`src/rtl/wb_arb_decode_2x2.sv`:
```
// Wishbone 2-master / 2-slave interconnect: round-robin arbitration held for the
// whole cycle, one-bit address decode, and a bus-timeout watchdog returning err.
module wb_arb_decode_2x2 #(
   parameter int ADDR_W  = 16,
   parameter int DATA_W  = 8,
   parameter int SEL_BIT = 15,
   parameter int TIMEOUT = 255
) (
   input  logic              wb_clk_i,
   input  logic              wb_rst_i,
   input  logic [ADDR_W-1:0] m0_adr_i,
   input  logic [DATA_W-1:0] m0_dat_i,
   output logic [DATA_W-1:0] m0_dat_o,
   input  logic              m0_we_i,
   input  logic              m0_stb_i,
   input  logic              m0_cyc_i,
   output logic              m0_ack_o,
   output logic              m0_err_o,
   input  logic [ADDR_W-1:0] m1_adr_i,
   input  logic [DATA_W-1:0] m1_dat_i,
   output logic [DATA_W-1:0] m1_dat_o,
   input  logic              m1_we_i,
   input  logic              m1_stb_i,
   input  logic              m1_cyc_i,
   output logic              m1_ack_o,
   output logic              m1_err_o,
   output logic [ADDR_W-1:0] s0_adr_o,
   output logic [DATA_W-1:0] s0_dat_o,
   input  logic [DATA_W-1:0] s0_dat_i,
   output logic              s0_we_o,
   output logic              s0_stb_o,
   output logic              s0_cyc_o,
   input  logic              s0_ack_i,
   output logic [ADDR_W-1:0] s1_adr_o,
   output logic [DATA_W-1:0] s1_dat_o,
   input  logic [DATA_W-1:0] s1_dat_i,
   output logic              s1_we_o,
   output logic              s1_stb_o,
   output logic              s1_cyc_o,
   input  logic              s1_ack_i,
   output logic [1:0]        gnt_o
);

   localparam int CNT_W = $clog2(TIMEOUT + 1);
   localparam logic [CNT_W-1:0] CNT_MAX = CNT_W'(TIMEOUT);

   typedef enum logic [1:0] {IDLE, GNT0, GNT1} state_t;

   state_t            state, state_nxt;
   logic              last_gnt, last_gnt_nxt;
   logic [CNT_W-1:0]  cnt, cnt_nxt;

   logic              granted;
   logic [ADDR_W-1:0] g_adr;
   logic [DATA_W-1:0] g_dat;
   logic              g_we, g_stb, g_cyc;
   logic              sel, sel_ack, expire;
   logic [DATA_W-1:0] sel_dat;

   always_ff @(posedge wb_clk_i) begin
      if (wb_rst_i) begin
         state    <= IDLE;
         last_gnt <= 1'b1;
         cnt      <= '0;
      end else begin
         state    <= state_nxt;
         last_gnt <= last_gnt_nxt;
         cnt      <= cnt_nxt;
      end
   end

   always_comb begin
      state_nxt    = state;
      last_gnt_nxt = last_gnt;
      granted      = 1'b0;
      g_adr        = '0;
      g_dat        = '0;
      g_we         = 1'b0;
      g_stb        = 1'b0;
      g_cyc        = 1'b0;
      cnt_nxt      = '0;

      case (state)
         IDLE: begin
            // On a tie the master that was not granted last wins.
            if (m0_cyc_i && (!m1_cyc_i || last_gnt)) begin
               state_nxt    = GNT0;
               last_gnt_nxt = 1'b0;
            end else if (m1_cyc_i) begin
               state_nxt    = GNT1;
               last_gnt_nxt = 1'b1;
            end
         end
         GNT0: begin
            granted = 1'b1;
            g_adr   = m0_adr_i;
            g_dat   = m0_dat_i;
            g_we    = m0_we_i;
            g_stb   = m0_stb_i;
            g_cyc   = m0_cyc_i;
            if (!m0_cyc_i) state_nxt = IDLE;
         end
         GNT1: begin
            granted = 1'b1;
            g_adr   = m1_adr_i;
            g_dat   = m1_dat_i;
            g_we    = m1_we_i;
            g_stb   = m1_stb_i;
            g_cyc   = m1_cyc_i;
            if (!m1_cyc_i) state_nxt = IDLE;
         end
         default: state_nxt = IDLE;
      endcase

      sel     = g_adr[SEL_BIT];
      sel_ack = sel ? s1_ack_i : s0_ack_i;
      sel_dat = sel ? s1_dat_i : s0_dat_i;
      expire  = granted && g_stb && (cnt == CNT_MAX);

      if (granted && g_stb && !sel_ack && !expire)
         cnt_nxt = (cnt == CNT_MAX) ? cnt : cnt + 1'b1;

      // Expiry drops the slave strobe; a coincident ack still wins over err.
      s0_adr_o = g_adr;
      s1_adr_o = g_adr;
      s0_dat_o = g_dat;
      s1_dat_o = g_dat;
      s0_cyc_o = !sel && g_cyc && !expire;
      s0_stb_o = !sel && g_stb && !expire;
      s0_we_o  = !sel && g_we;
      s1_cyc_o = sel && g_cyc && !expire;
      s1_stb_o = sel && g_stb && !expire;
      s1_we_o  = sel && g_we;

      m0_ack_o = (state == GNT0) && sel_ack;
      m0_err_o = (state == GNT0) && expire && !sel_ack;
      m0_dat_o = (state == GNT0) ? sel_dat : '0;
      m1_ack_o = (state == GNT1) && sel_ack;
      m1_err_o = (state == GNT1) && expire && !sel_ack;
      m1_dat_o = (state == GNT1) ? sel_dat : '0;

      gnt_o = {state == GNT1, state == GNT0};
   end

endmodule

```
`config.mk`:
```
export PLATFORM = ihp-sg13g2
export DESIGN_NAME = wb_arb_decode_2x2
export DESIGN_NICKNAME = d
export VERILOG_FILES = /design/src/rtl/wb_arb_decode_2x2.sv
export SDC_FILE = /design/constraint.sdc
export NUM_CORES = 1
export LEC_CHECK = 0
export BUFFER_PORTS_ARGS = -buffer_cell sg13g2_buf_4
export CORE_MARGIN = 24
export CORE_UTILIZATION = 38
export CTS_CLUSTER_SIZE = 8
export DETAILED_ROUTE_END_ITERATION = 12
export HOLD_SLACK_MARGIN = 0.08
export PLACE_DENSITY = 0.83
export SLEW_MARGIN = 20
export SYNTH_ARGS = -nofsm -noshare
export SYNTH_HDL_FRONTEND = slang
export SYNTH_SLANG_ARGS = --single-unit
export TNS_END_PERCENT = 50
```
`constraint.sdc`:
```
create_clock -name wb_clk_i -period 1.1 [get_ports wb_clk_i]
set_input_delay 0.055 -clock wb_clk_i [delete_from_list [all_inputs] [get_ports wb_clk_i]]
set_output_delay 0.055 -clock wb_clk_i [all_outputs]
set_load 0.01 [all_outputs]
```
`ihp-sg13g2_excerpts/config.mk`:
```
# Excerpt of ihp-sg13g2/config.mk
# A value set with ?= is a default, which the design's own settings replace.
export DONT_USE_CELLS += \
sg13g2_lgcp_1 \
sg13g2_sighold \
sg13g2_slgcp_1 \
sg13g2_dfrbp_2
export IO_PLACER_V ?= Metal2
export IO_PLACER_H ?= Metal3
export CORE_MARGIN ?= 17.5
export PLACE_DENSITY ?= 0.65
export MIN_ROUTING_LAYER    ?= Metal2
export MAX_ROUTING_LAYER    ?= Metal5
```
`ihp-sg13g2_excerpts/tech.lef`:
```
# Excerpt of ihp-sg13g2/lef/sg13g2_tech.lef
LAYER Metal2
  TYPE ROUTING ;
  DIRECTION VERTICAL ;
  PITCH 0.48 ;
  WIDTH 0.20 ;
END Metal2
LAYER Metal3
  TYPE ROUTING ;
  DIRECTION HORIZONTAL ;
  PITCH 0.42 ;
  WIDTH 0.20 ;
END Metal3
LAYER Metal4
  TYPE ROUTING ;
  DIRECTION VERTICAL ;
  PITCH 0.48 ;
  WIDTH 0.20 ;
END Metal4
LAYER Metal5
  TYPE ROUTING ;
  DIRECTION HORIZONTAL ;
  PITCH 0.42 ;
  WIDTH 0.20 ;
END Metal5
# Excerpt of ihp-sg13g2/lef/sg13g2_stdcell.lef
SITE CoreSite
  CLASS CORE ;
  SIZE 0.48 BY 3.78 ;
END CoreSite
```
`ihp-sg13g2_excerpts/setRC.tcl`:
```
# Excerpt of ihp-sg13g2/setRC.tcl
# Resistance in kohm and capacitance in pF, per um of wire. Final timing uses extracted values instead.
set_layer_rc -layer Metal2 -resistance 2.53519E-03 -capacitance 1.69121E-04
set_layer_rc -layer Metal3 -resistance 1.54329E-03 -capacitance 1.82832E-04
set_layer_rc -layer Metal4 -resistance 6.31424E-04 -capacitance 1.66454E-04
set_layer_rc -layer Metal5 -resistance 6.84051E-04 -capacitance 8.57431E-05
set_wire_rc -signal -resistance 2.07259E-03 -capacitance 1.73072E-04
set_wire_rc -clock -resistance 2.48603E-03 -capacitance 1.44812E-04
```
`ihp-sg13g2_excerpts/cells.lib`:
```
/* An excerpt, not the whole library; the values are those that the flow read. It holds, for a
   selection of cell families, the type with the most instances after synthesis of run 1. It also
   covers part of the worst setup path after synthesis of run 1. Some of that path's arcs have their
   delay table, with only the index points near the path's slews and loads. Everything else is left
   out. */
/* ihp-sg13g2/lib/sg13g2_stdcell_typ_1p20V_25C.lib */
library (sg13g2_stdcell_typ_1p20V_25C) {
  delay_model : table_lookup;
  capacitive_load_unit (1,pf);
  leakage_power_unit : "1pW";
  time_unit : "1ns";
  voltage_unit : "1V";
  input_threshold_pct_fall : 50;
  input_threshold_pct_rise : 50;
  nom_temperature : 25;
  nom_voltage : 1.2;
  output_threshold_pct_fall : 50;
  output_threshold_pct_rise : 50;
  slew_lower_threshold_pct_fall : 20;
  slew_lower_threshold_pct_rise : 20;
  slew_upper_threshold_pct_fall : 80;
  slew_upper_threshold_pct_rise : 80;
  operating_conditions (sg13g2_stdcell_typ_1p20V_25C) {
    process : 1;
    temperature : 25;
    voltage : 1.2;
  }
  lu_table_template (TIMING_DELAY_7x7ds1) {
    variable_1 : input_net_transition;
    variable_2 : total_output_net_capacitance;
  }
  cell (sg13g2_a22oi_1) {
    area : 10.8486;
    cell_leakage_power : 138.865;
    pin (Y) {
      direction : "output";
      function : "!((A1*A2)+(B1*B2))";
    }
    pin (A1) {
      direction : "input";
      capacitance : 0.00310361;
      rise_capacitance : 0.00308057;
      fall_capacitance : 0.00312665;
    }
    pin (A2) {
      direction : "input";
      capacitance : 0.00309569;
      rise_capacitance : 0.00314706;
      fall_capacitance : 0.00304433;
    }
    pin (B1) {
      direction : "input";
      capacitance : 0.00303787;
      rise_capacitance : 0.00317505;
      fall_capacitance : 0.0029007;
    }
    pin (B2) {
      direction : "input";
      capacitance : 0.00301539;
      rise_capacitance : 0.00307879;
      fall_capacitance : 0.002952;
    }
  }
  cell (sg13g2_and2_1) {
    area : 9.072;
    cell_leakage_power : 137.61;
    pin (X) {
      direction : "output";
      function : "(A*B)";
    }
    pin (A) {
      direction : "input";
      capacitance : 0.00254256;
      rise_capacitance : 0.00254437;
      fall_capacitance : 0.00254074;
    }
    pin (B) {
      direction : "input";
      capacitance : 0.00253612;
      rise_capacitance : 0.0025895;
      fall_capacitance : 0.00248274;
    }
  }
  cell (sg13g2_and4_2) {
    area : 16.3296;
    pin (X) {
      direction : "output";
      function : "(A*B*C*D)";
      timing () {
        related_pin : "A";
        timing_sense : positive_unate;
        timing_type : combinational;
        cell_rise (TIMING_DELAY_7x7ds1) {
          index_1 ("0.0186, 0.0966");
          index_2 ("0.001, 0.0468");
          values ( \
            "0.14227, 0.241777", \
            "0.174226, 0.273951" \
          );
        }
      }
    }
    pin (A) {
      direction : "input";
      capacitance : 0.00237367;
      rise_capacitance : 0.00236495;
      fall_capacitance : 0.0023824;
    }
    pin (B) {
      direction : "input";
      capacitance : 0.00249258;
      rise_capacitance : 0.00253172;
      fall_capacitance : 0.00245345;
    }
    pin (C) {
      direction : "input";
      capacitance : 0.00249039;
      rise_capacitance : 0.00253879;
      fall_capacitance : 0.00244199;
    }
    pin (D) {
      direction : "input";
      capacitance : 0.0024971;
      rise_capacitance : 0.00255491;
      fall_capacitance : 0.00243929;
    }
  }
  cell (sg13g2_buf_1) {
    area : 7.2576;
    cell_leakage_power : 110.317;
    pin (X) {
      direction : "output";
      function : "A";
    }
    pin (A) {
      direction : "input";
      capacitance : 0.00226339;
      rise_capacitance : 0.00229273;
      fall_capacitance : 0.00223405;
    }
  }
  cell (sg13g2_dfrbpq_1) {
    area : 48.9888;
    pin (Q) {
      direction : "output";
      function : "IQ";
      timing () {
        related_pin : "CLK";
        timing_sense : non_unate;
        timing_type : rising_edge;
        cell_rise (TIMING_DELAY_7x7ds1) {
          index_1 ("0.0186, 0.0966");
          index_2 ("0.001, 0.0234");
          values ( \
            "0.156312, 0.221556", \
            "0.193883, 0.259702" \
          );
        }
      }
    }
    pin (CLK) {
      direction : "input";
      capacitance : 0.00276968;
      rise_capacitance : 0.00296935;
      fall_capacitance : 0.00253673;
    }
    pin (D) {
      direction : "input";
      capacitance : 0.00141962;
      rise_capacitance : 0.00140953;
      fall_capacitance : 0.00142972;
    }
    pin (RESET_B) {
      direction : "input";
      capacitance : 0.00508666;
      rise_capacitance : 0.00509659;
      fall_capacitance : 0.00507838;
    }
    ff (IQ,IQN) {
      clear : "RESET_B'";
      clocked_on : "CLK";
      next_state : "D";
    }
  }
  cell (sg13g2_inv_1) {
    area : 5.4432;
    cell_leakage_power : 63.0032;
    pin (Y) {
      direction : "output";
      function : "!(A)";
    }
    pin (A) {
      direction : "input";
      capacitance : 0.00286745;
      rise_capacitance : 0.0029192;
      fall_capacitance : 0.00281571;
    }
  }
  cell (sg13g2_nand3_1) {
    area : 9.072;
    pin (Y) {
      direction : "output";
      function : "!(A*B*C)";
      timing () {
        related_pin : "C";
        timing_sense : negative_unate;
        timing_type : combinational;
        cell_fall (TIMING_DELAY_7x7ds1) {
          index_1 ("0.0186, 0.0966, 0.174");
          index_2 ("0.001, 0.0234");
          values ( \
            "0.0571511, 0.192513", \
            "0.0828929, 0.223763", \
            "0.099889, 0.250183" \
          );
        }
      }
    }
    pin (A) {
      direction : "input";
      capacitance : 0.00287977;
      rise_capacitance : 0.00291574;
      fall_capacitance : 0.0028438;
    }
    pin (B) {
      direction : "input";
      capacitance : 0.00300949;
      rise_capacitance : 0.00311491;
      fall_capacitance : 0.00290407;
    }
    pin (C) {
      direction : "input";
      capacitance : 0.00297917;
      rise_capacitance : 0.00310025;
      fall_capacitance : 0.00285809;
    }
  }
  cell (sg13g2_nor2_1) {
    area : 7.2576;
    cell_leakage_power : 82.9235;
    pin (Y) {
      direction : "output";
      function : "!(A+B)";
    }
    pin (A) {
      direction : "input";
      capacitance : 0.00304068;
      rise_capacitance : 0.00301218;
      fall_capacitance : 0.00306918;
    }
    pin (B) {
      direction : "input";
      capacitance : 0.00291906;
      rise_capacitance : 0.00299277;
      fall_capacitance : 0.00284534;
    }
  }
  cell (sg13g2_nor4_1) {
    area : 10.8864;
    pin (Y) {
      direction : "output";
      function : "!(A+B+C+D)";
      timing () {
        related_pin : "C";
        timing_sense : negative_unate;
        timing_type : combinational;
        cell_rise (TIMING_DELAY_7x7ds1) {
          index_1 ("0.0186, 0.0966");
          index_2 ("0.001, 0.0234");
          values ( \
            "0.0976314, 0.364548", \
            "0.121566, 0.390387" \
          );
        }
      }
    }
    pin (A) {
      direction : "input";
      capacitance : 0.00298675;
      rise_capacitance : 0.0029524;
      fall_capacitance : 0.00302109;
    }
    pin (B) {
      direction : "input";
      capacitance : 0.003003;
      rise_capacitance : 0.00299387;
      fall_capacitance : 0.00301212;
    }
    pin (C) {
      direction : "input";
      capacitance : 0.00297233;
      rise_capacitance : 0.00298617;
      fall_capacitance : 0.00295848;
    }
    pin (D) {
      direction : "input";
      capacitance : 0.00283259;
      rise_capacitance : 0.00292446;
      fall_capacitance : 0.00274073;
    }
  }
  cell (sg13g2_or3_1) {
    area : 12.7008;
    pin (X) {
      direction : "output";
      function : "(A+B+C)";
      timing () {
        related_pin : "C";
        timing_sense : positive_unate;
        timing_type : combinational;
        cell_fall (TIMING_DELAY_7x7ds1) {
          index_1 ("0.0966, 0.174, 0.3294");
          index_2 ("0.001, 0.0234");
          values ( \
            "0.141305, 0.216676", \
            "0.164365, 0.241043", \
            "0.199386, 0.278259" \
          );
        }
      }
    }
    pin (A) {
      direction : "input";
      capacitance : 0.00259423;
      rise_capacitance : 0.00260481;
      fall_capacitance : 0.00258366;
    }
    pin (B) {
      direction : "input";
      capacitance : 0.00252763;
      rise_capacitance : 0.00256438;
      fall_capacitance : 0.00249088;
    }
    pin (C) {
      direction : "input";
      capacitance : 0.00240308;
      rise_capacitance : 0.00249939;
      fall_capacitance : 0.00230678;
    }
  }
}
```
* The excerpt's cells in the synthesized netlist of run 1
** Instances and area
- buf_1 :: number 30, area of all instances 217.7 µm²
- a22oi_1 :: number 28, area of all instances 303.8 µm²
- inv_1 :: number 28, area of all instances 152.4 µm²
- and2_1 :: number 20, area of all instances 181.4 µm²
- nor2_1 :: number 15, area of all instances 108.9 µm²
- dfrbpq_1 :: number 11, area of all instances 538.9 µm²
- nand3_1 :: number 3, area of all instances 27.2 µm²
- nor4_1 :: number 2, area of all instances 21.8 µm²
- and4_2 :: number 1, area of all instances 16.3 µm²
- or3_1 :: number 1, area of all instances 12.7 µm²
- other types (15) :: number 53, area of all instances 616.9 µm²
- all cells :: number 192, area of all instances 2198.0 µm²

* Worst setup path after synthesis of run 1, arc by arc
Ideal clock, no wire load.
** Launch
- Path type :: register to output
- Launch clock arrival :: 0.0000 ns
** Arcs
- dfrbpq_1 :: arc CLK -> Q, edge in and out rise -> rise, slew at the input 0.0000 ns, load 0.0169 pF, cell delay 0.1935 ns, arrival at the output 0.1935 ns
- and4_2 :: arc A -> X, edge in and out rise -> rise, slew at the input 0.0781 ns, load 0.0144 pF, cell delay 0.1959 ns, arrival at the output 0.3894 ns
- nand3_1 :: arc C -> Y, edge in and out rise -> fall, slew at the input 0.0645 ns, load 0.0133 pF, cell delay 0.1486 ns, arrival at the output 0.5380 ns
- or3_1 :: arc C -> X, edge in and out fall -> fall, slew at the input 0.1365 ns, load 0.0059 pF, cell delay 0.1699 ns, arrival at the output 0.7079 ns
- nor4_1 :: arc C -> Y, edge in and out fall -> rise, slew at the input 0.0446 ns, load 0.0100 pF, cell delay 0.2131 ns, arrival at the output 0.9210 ns
** End of the path
- Arrival time :: 0.9210 ns
- Required time :: 1.0450 ns
- Setup slack :: 0.1240 ns

==> results.txt, run 1 <==
The wire length of the first global-routing pass is 14,900 microns. The worst setup path is captured at a primary output. The total congestion overflow is 0. The number of remaining DRC errors came out at 0. The number of distinct library cells after synthesis came out at 25.

The area of the die came out at 15,400 sq um. Max-cap violations in this run came to 0. The run finished, with violations left. The iteration count of the initial detailed-routing pass came out at 6. After detailed routing, the average wire length per cell comes to 31.1 microns. The worst voltage drop across the vdd grid came out at 4180 uV. TritonCTS built the clock tree. The worst clock skew came out at 0.579 ps. The largest buffer count on any clock path came out at 2.

Setup repair after global routing could not meet its margin everywhere. The share of cells above drive strength 1 is 0.526. The initial antenna violation count is 0. The least setup slack across all paths after layout came out at -168 ps. The cell repeated most along the worst path is buf_4. The largest incremental delay on the critical path is 220 ps. Setup violations remaining at the end of the flow were counted as 34.

STA puts the critical path data required time at 1040 ps. The clock latency reported for the late side of the worst-skew pair came out at 170 ps. The final reports fail on negative setup slack.

For the worst setup path, the data arrival time is 1210 ps. The post-synthesis cell count came out at 192. The height of the die is 124 microns. The part of the Yosys area used for sequential elements came out at 0.245.

The post-placement cell count is 337. The max-fanout violation count came out at 0. The placer congestion estimate is 0.682. The static leakage came out at 105 nW. The detailed-placement wirelength estimate came out at 9300 microns.

The top achievable clock speed came out at 789 MHz. Clock-pin slew was measured on the worst setup and hold paths at 40 ps. Dividing the synthesized area by the synthesized cell count gives 11.5 sq um. Measured on the finished design, the core utilization comes to 0.870. The via count came out at 1,875.

The number of global-route vias before repair came out at 1,886. The number of sinks driven by the clock tree came out at 11. The average via count per standard cell came out at 5.22. The final-report hold violation count is 0. The number of input and output port buffers inserted came out at 149.

The sum of routed wire length over all layers came out at 11,200 microns. The number of nets in the layout is 434. After layout, the design draws a total of 1.41 mW. The most used flip-flop cell after synthesis is dfrbpq_1.

The actual transition at the worst max-transition pin is 179 ps. The class of the tightest hold or removal check is input port to flip-flop. The tree is rooted in a buf_4. The area inside the core boundary came out at 5450 sq um. The post-placement setup slack came out at 17.9 ps. Walking the worst path, the cells encountered are buf_4 > and2_1 > a22oi_1 > nand3_1 > buf_2 > nor4_2 > buf_4.

Of all nets on the critical path, the largest fanout is 7. The normalized max-slew margin came out at 0.929. Entering global routing, the biggest net connects 9 pins.

The count of standard-cell rows came out at 19. Dividing the final minimum period by the clock period gives 1.15. The number of design-rule violations left by the first detailed-router iteration is 107.

The max-slew violation count is 0. The finished cells cover 4740 sq um. In this run the number of H-tree levels came out at 1. For this design the ratio of total power to cell area is 297 nW/um^2. The horizontal die dimension came out at 124 microns. The smallest hold slack came out at 102 ps. The effective utilization at floorplan is 0.404. The worst setup path is of the flip-flop to primary output kind. The post-synthesis cell area is 2200 sq um.

From synthesis to final layout, the design area changed by 115%. The number of nets still failing antenna checks after routing is 0. For this design the top-level I/O count stands at 150. The non-filler instance count after layout is 359. The number of inserted diodes is 0. For the final routed database, the setup TNS stands at -2660 ps.

The total of warnings raised by yosys came out at 1. The number of storage elements in the synthesis netlist came out at 11. For this design, the slowest cell found on the critical path is dfrbpq_2. The number of tap instances is 0. The global-route usage over all layers is 0.0898. The time the worst path needs with I/O delays and setup came out at 1270 ps.

The cell area reported after detailed placement is 4350 sq um. The number of buffers created by CTS is 3. The worst setup path is launched from a flip-flop.
path summary, 6_finish.rpt:
check | end | cells after the start | startpoint | slack (ps)
setup / recovery | m0_err_o | 7 | state[0] | -170
hold / removal | state[0] | 3 | m0_cyc_i | 100
setup reg to reg | cnt[5] | 7 | state[0] | -10
hold reg to reg | last_gnt | 2 | last_gnt | 350
logic make-up after synthesis:
logic type | after synthesis | synth area share
compound gates | 33 | 0.159
simple gates | 67 | 0.267
xor+xnor | 7 | 0.0462
buf+inv | 64 | 0.205
flops | 11 | 0.245
other cells | 1 | 0.00330
mux | 9 | 0.0743
sequential cells by signal (all words and copies together), names as in the netlist:
register / cells
cnt: 8
last_gnt: 1
state: 2
critical path: cells and delay by family (launching register included):
| kind | cells | cell delay (ps) |
|---|---|---|
| compound gates | 1 | 120 |
| buf+inv | 3 | 350 |
| flops | 1 | 220 |
| simple gates | 3 | 340 |
metal layers:
layer,GRT usage,wire length (microns),vias to the layer above
Metal1,-,-,943
Metal2,0.199,5440,882
Metal3,0.164,5510,48
Metal4,0,232,2
Metal5,0,2,-
cell usage in the layout, fill, tap and decap left out, drive strengths merged:
cell type	netlist	routed
o21ai	3	3
and4	1	1
xnor2	2	2
dlygate4sd3	0	1
nand2b	2	2
nand3b	1	1
nor2b	6	6
a22oi	28	28
inv	28	29
nand2	8	8
nor3	6	6
and2	20	20
a21oi	2	2
xor2	5	5
mux2	9	9
buf	36	191
nand3	3	3
dfrbpq	11	11
or3	1	1
tiehi	1	11
nor4	2	2
nand4	2	2
nor2	15	15
final cells by class:
class                           instances  area [sq um]
Clock buffer                            3          43.5
Clock inverter                          1          5.44
Fill cell                             205           709
Inverter                               28           161
Multi-Input combinational cell        116          1250
Sequential cell                        11           548
Tie cell                               11          79.8
Timing Repair Buffer                  189          2650
cells in the mapped netlist, types with 2 or more instances:
cell      number  share of area
nor4_1         2         0.0099
nor3_1         6          0.025
buf_2          3          0.012
mux2_1         9          0.074
nor2b_1        6          0.025
nand2b_1       2         0.0083
buf_4          2          0.013
nor2_1        15          0.050
xor2_1         5          0.033
dfrbpq_1      11           0.25
nand4_1        2         0.0099
buf_1         30          0.099
a22oi_1       28           0.14
nand2_1        8          0.026
a21oi_1        2         0.0083
o21ai_1        3          0.012
inv_1         28          0.069
xnor2_1        2          0.013
nand3_1        3          0.012
and2_1        20          0.083
power breakdown:
part | internal, mW | switching, mW
clock | 0.103 | 0.0929
sequential | 0.550 | 0.00806
combinational | 0.396 | 0.258
total | 1.05 | 0.359
timing repair:
action                     in CTS  in global routing
setup buffers                  10                  7
pin swaps                       7                  9
setup endpoints to repair      75                 83
resized for setup              17                 25
hold endpoints to repair        2                  0
hold buffers                    1                  0
No activity file was read; power rests on OpenSTA's default activity.
==> run 2: changes to the inputs <==
- SETUP_SLACK_MARGIN: unset -> 0.5
==> run 2 against run 1 <==
Net effect:
- the flow still finishes with violations (negative setup slack)
- setup slack got worse by 44 ps
- non-clock buffer count rose by 6
- worst hold slack better by 32 ps
- wire length is 37% higher
- die area stayed put
- clock skew grew 5.2 ps
- final cell count grew 1.7%
- total power increased by 12%
- final area increased by 11%
- sequential share of layout area down 1.1 points
- critical path type unchanged
- critical endpoint is now s1_cyc_o
==> results.txt, run 2 (synthesis gave the netlist of run 1 again) <==
Entering global routing, the biggest net connects 9 pins. The end point of the critical path is s1_cyc_o. The worst register-to-register path ends at cnt[1]. Across every metal layer, demand over resource in global routing totals 0.0986. Of the cells placed in the final design, the portion with a size suffix greater than 1 is 0.589. The clock latency reported for the late side of the worst-skew pair is 180 ps.

Summed over all cells, the static leakage comes to 110 nW. The final reports fail on negative setup slack. The time the worst path needs with I/O delays and setup came out at 1310 ps. Setup repair after global routing could not meet its margin everywhere.

The worst setup slack for register-to-register paths is -190 ps. The post-placement setup slack came out at 7.02 ps. The number of global-route vias before repair is 1,848. The most critical setup path has its startpoint at state[0]. The Metal4 wire length came out at 1150 microns. Counting the fill cells in the layout gives 70.

The count of standard-cell rows is 19. After detailed routing, the average wire length per cell comes to 41.9 microns. The floorplan step defined a die boundary enclosing 15,400 sq um. The largest registers in the layout are cnt: 8 flops, state: 2 flops, last_gnt: 1 flops. Clock tree synthesis selected as its root buffer the cell buf_4. The number of remaining DRC errors is 0. For this run, the number of standard cells in the final layout without fillers is 365.

The wire length of the first global-routing pass came out at 16,000 microns. Detailed routing inserted a total of 2,262 vias. The endpoint type of the worst setup path is a primary output. For the final routed database, the setup TNS stands at -8620 ps. The detailed-placement wirelength estimate came out at 9860 microns. Setup violations remaining at the end of the flow were counted as 79. The path class of the tightest hold or removal check is input port to flip-flop. The max-fanout violation count is 0. The iteration count of the initial detailed-routing pass is 4. The detailed router put a total of 7060 microns of wire on Metal2. STA classifies the critical path startpoint as a flip-flop. Measured in cells, the most critical reg-to-reg path has a length of 10.

The synthesis-to-finish area growth came out at 139%. Clock tree synthesis found a total of 11 sinks. The clock edge transition at the registers on the reported setup and hold paths is 50 ps. Data on the critical path is required at its endpoint by 1040 ps. In this run the power density over the cells is 300 nW/um^2. TritonCTS built the clock tree. The sum of routed wire length over all layers came out at 15,300 microns.

The top achievable clock speed came out at 763 MHz. The max-cap check violation count came out at 0. The effective utilization at floorplan is 0.404.

The height of the die is 124 microns. The number of nets in the layout came out at 440. The library cell used most frequently in the layout, excluding fill and tap cells, is buf_4.

In this run the number of H-tree levels came out at 1. Tap insertion was completed with 0 tapcells. The number of design-rule violations left by the first detailed-router iteration came out at 222. The normalized max-slew margin is 0.909. The number of buffers created by CTS came out at 3. In this run the most critical hold path is launched from m0_cyc_i. The number of nets still failing antenna checks after routing came out at 0. The max-slew violation count is 0. The largest buffer count on any clock path is 2.

The critical path is of the flip-flop to primary output type. The actual transition at the worst max-transition pin came out at 228 ps. The register with the most flip-flops in the layout has 8 of them. At the end of routability-driven placement, the weighted congestion stood at 0.673. The initial antenna violation count was 0.

The average via count per standard cell came out at 6.20. The count of boundary I/O pins is 150. The post-placement cell count came out at 336.

The flow ran to the end, but the final reports show violations. The final-report hold violation count is 0. The final design utilization came out at 0.964.

The horizontal die dimension is 124 microns. The least setup slack across all paths after layout came out at -211 ps. The total congestion overflow is 0. The register containing the most flip-flops in the final layout is cnt. The area inside the core boundary came out at 5450 sq um. Along the worst path, the maximum fanout reaches 6. The reg-to-reg critical path startpoint is state[1]. In the layout the commonest cells are 131 x buf_4, 40 x buf_8, 28 x a22oi_1. The worst voltage drop across the vdd grid is 4140 uV. The number of inserted diodes is 0. The Metal3 wirelength from detailed routing came out at 7090 microns. Data arrives at the worst endpoint at 1260 ps.

The number of input and output port buffers inserted came out at 149. The worst clock skew came out at 5.74 ps. In the finished design, the share of the clock period the worst path needs comes to 1.19.
## run 2: report_power, final
| group | switching (mW) | internal [mW] |
|---|---|---|
| Combinational | 0.327 | 0.483 |
| Clock | 0.102 | 0.103 |
| Sequential | 0.00948 | 0.549 |
## run 2: final cells by class
| type | instances | area (sq um) | share of cell area |
|---|---|---|---|
| repair buffers | 195 | 3100 | 0.591 |
| multi-input cells | 116 | 1300 | 0.248 |
| clock buffers | 3 | 43.5 | 0.00829 |
| flip-flops and latches | 11 | 548 | 0.104 |
| clock inverters | 1 | 5.44 | 0.00104 |
| inverters | 28 | 172 | 0.0328 |
| tie cells | 11 | 79.8 | 0.0152 |
## run 2: repair_timing
item	4_1_cts	5_1_grt
hold buffers	2	0
setup buffers	15	8
setup endpoints to repair	87	87
endpoints found under the hold margin	2	0
resized for setup	31	69
pin swaps	9	28
## run 2: routing by layer
metal,global-route usage,vias to the layer above,share of wire
Metal4,0.00507,2,0.075
Metal1,-,952,-
Metal3,0.186,177,0.46
Metal2,0.205,1131,0.46
Metal5,0,-,0.00026
## run 2: metrics by stage
stage,power (mW),hold WS [ps],cell area (sq um)
after detailed placement,1.14,208,4340
final,1.57,134,5250
after global placement,1.14,207,4340
after global routing,1.62,137,5250
after floorplan,0.810,114,2430
after CTS,1.39,83.8,4710
## run 2: worst max-delay path, stage by stage (launching register included)
cell	delay (ps)
dfrbpq_2	240
nor2b_2	190
buf_2	120
buf_8	90
a22oi_1	160
nor3_2	140
buf_4	140
## run 2: how the worst min path moves through the flow
| stage | to | cells past startpoint |
|---|---|---|
| after CTS | state[0] | 3 |
| final | state[0] | 3 |
| after global placement | state[1] | 2 |
| after global routing | state[0] | 3 |
| after detailed placement | state[0] | 2 |
| after floorplan | state[0] | 1 |
==> run 3: changes to the inputs <==
- SETUP_SLACK_MARGIN: 0.5 -> 0.15
==> run 3 against run 2 <==
Net effect:
- the run still ends with negative setup slack unresolved
- wire length fell by 7.8%
- fmax up 2.4%
- global-route usage fell by 0.31 points
- count of clock-buffer cells in the layout unchanged
- critical endpoint is now m0_err_o
- highest routed layer unchanged
==> results.txt, run 3 (synthesis gave the netlist of run 1 again) <==
The effective utilization at floorplan is 0.404. The startpoint identified for the worst hold timing path is m0_cyc_i. The via count came out at 2,241. The data arrival at the endpoint of the critical path came out at 1230 ps. The placer congestion estimate came out at 0.682. The least setup slack across all paths after layout is -181 ps.

Across the run, the number of max-cap violations was 0. Setup repair after global routing could not meet its margin everywhere. The run finished, with violations left. The endpoint identified for the worst register-to-register timing path is cnt[1]. The floorplan step set the die height to 124 microns.

The number of clock buffers added by TritonCTS is 3. The number of fill cells came out at 73. The worst clock skew is 2.04 ps. The first global-routing pass estimated 15,900 microns of wire. The most common cell after layout, fill and taps aside is buf_4. The average via count per standard cell came out at 6.19. Of the total power, registers draw 0.356. In this run the tightest slew margin relative to its limit is 0.917. In the final layout, the share of cells above drive strength 1 is 0.569. Across all hold checks on the routed design, the worst slack comes to 94.7 ps. The worst hold path terminates at state[0]. The floorplan step defined a core boundary enclosing 5450 sq um. The reg-to-reg critical path startpoint is state[0]. The count of standard-cell rows is 19. The combinational share of power is 0.519. The internal power came out at 1.15 mW. The number of inserted diodes came out at 0.

The largest net degree at the start of global routing is 9. After legalization and detailed placement, the total HPWL measured 9300 microns. Data on the critical path is required at its endpoint by 1040 ps. Walking the worst path, the cells encountered are nor2b_2 > buf_8 > a22oi_1 > nand3_1 > buf_2 > nor4_2 > buf_4. The max-slew violation count came out at 0. During placement, the flow inserted port buffers numbering 149. At the pin with the least slew margin, the transition time is 208 ps. The sum of routed wire length over all layers came out at 14,100 microns. The switching share of power came out at 0.266. Across the VDD grid, the largest voltage drop is 9430 uV.

The number of tap instances came out at 0. The slowest stage of the critical path is the dfrbpq_2 cell. The flip-flop count of the largest register, all copies and words added is 8.

The largest buffer count on any clock path is 2. The iteration count of the initial detailed-routing pass is 4. The max-fanout violation count came out at 0. The number of nets still failing antenna checks after routing is 0. TritonCTS built the clock tree. The root buffer cell chosen for the clock tree is buf_4. The synthesis-to-finish area growth is 138%. The number of global-route vias before repair was 1,901. The number of remaining DRC errors is 0.

Along the worst hold path, the cell count comes to 3. The top achievable clock speed came out at 781 MHz. The clock share of power came out at 0.124.

The initial antenna violation count is 0. The number of nets in the layout came out at 437. STA classifies the critical path startpoint as a flip-flop. The count of final setup violators is 73. The number of cells on the worst reg-to-reg path is 7.

The final reports fail on negative setup slack. In this run the worst hold path is classified as input port to flip-flop. The switching component of the power came out at 416 uW. The horizontal die dimension is 124 microns.

In the layout the commonest cells are 122 x buf_4, 42 x buf_8, 28 x a22oi_1. The worst setup slack for register-to-register paths is -20 ps. The overall power of the completed layout is 1.57 mW. The static leakage is 111 nW.

The global-route usage over all layers came out at 0.0955. Dividing the detail-routed wire length by the instance count gives 39.0 microns. The final-report hold violation count came to 0. At the later pin of the worst-skew pair, clock insertion delay measures 170 ps. The die covers 15,400 sq um.

Along the worst path, the maximum fanout reaches 6. In this run the worst setup path begins at state[0]. The smallest clock period supported by the final layout is computed as 1280 ps.

In the final layout, the registers with the most flip-flops are cnt: 8 flops, state: 2 flops, last_gnt: 1 flops. The total power per unit cell area came out at 299 nW/um^2. The largest single stage delay on the critical path is 220 ps. The share of the clock period used by the worst path is 1.16. The register containing the most flip-flops in the final layout is cnt. The count of boundary I/O pins is 150. Clock tree synthesis found a total of 11 sinks. The number of levels the H-tree was split into is 1. The clock edge transition at the registers on the reported setup and hold paths came out at 40 ps. The worst setup path is of the flip-flop to primary output kind. The number of design-rule violations left by the first detailed-router iteration came out at 181. The total congestion overflow came out at 0.

The worst setup path is captured at a primary output.
[run 3: cell types whose count changed in the layout (fill, tap and decap cells not counted), moves of 3 or more]
cell / delta
buf_4: -9
nor2_1: +8
nor2_2: -8
inv_1: -6
inv_2: +5
buf_1: +3
[run 3: repair_timing]
| item | in CTS | in global routing |
|---|---|---|
| resized for setup | 56 | 44 |
| pin swaps | 11 | 33 |
| hold buffers | 1 | 0 |
| endpoints found under the setup margin | 84 | 84 |
| hold endpoints to repair | 2 | 0 |
| setup buffers | 13 | 7 |
[run 3: final cells by class]
class                   count  area (sq um)  share of cell area
flip-flops and latches     11           548               0.105
tie cells                  11          79.8              0.0152
repair buffers            192          3110               0.594
clock inverters             1          5.44             0.00104
multi-input cells         116          1260               0.241
inverters                  28           187              0.0357
clock buffers               3          43.5             0.00831
[run 3: power by group through the flow]
| stage | clock network [mW] | registers (mW) | logic (mW) |
|---|---|---|---|
| floorplan | 0 | 0.558 | 0.216 |
| global placement | 0 | 0.560 | 0.581 |
| detailed placement | 0 | 0.560 | 0.587 |
| CTS | 0.192 | 0.555 | 0.688 |
| global route | 0.212 | 0.558 | 0.847 |
| finish | 0.195 | 0.558 | 0.813 |
[run 3: per-stage QoR]
step            util  setup WS, ps  setup TNS [ps]  std cells  cell area, sq um
2_1_floorplan      -           124               0        202              2270
3_3_place_gp   0.799          33.7               0        337              4350
3_5_place_dp   0.799          17.9               0        337              4350
4_1_cts        0.894         -97.5            -945        355              4870
5_1_grt        0.962          -236          -10480        362              5240
6_report       0.962          -181           -6290        362              5240
[run 3: worst max path at each step]
stage | to | slack (ps) | cells after the start
2_1_floorplan | m0_err_o | 120 | 4
3_3_place_gp | s1_adr_o[6] | 30 | 7
3_5_place_dp | s1_adr_o[5] | 20 | 7
4_1_cts | m0_err_o | -100 | 7
5_1_grt | m0_err_o | -240 | 7
6_report | m0_err_o | -180 | 7
[run 3: routing by layer]
metal | part of all wire | global-route usage | routed length [microns]
Metal3 | 0.42 | 0.168 | 5880
Metal5 | 0.012 | 0 | 176
Metal4 | 0.072 | 0 | 1020
Metal2 | 0.50 | 0.220 | 7030
[run 3: worst max-delay path: cells and delay by family, from the launching register on]
kind            cells  cell delay [ps]
simple gates        3              360
compound gates      1              120
buf+inv             3              350
flops               1              220
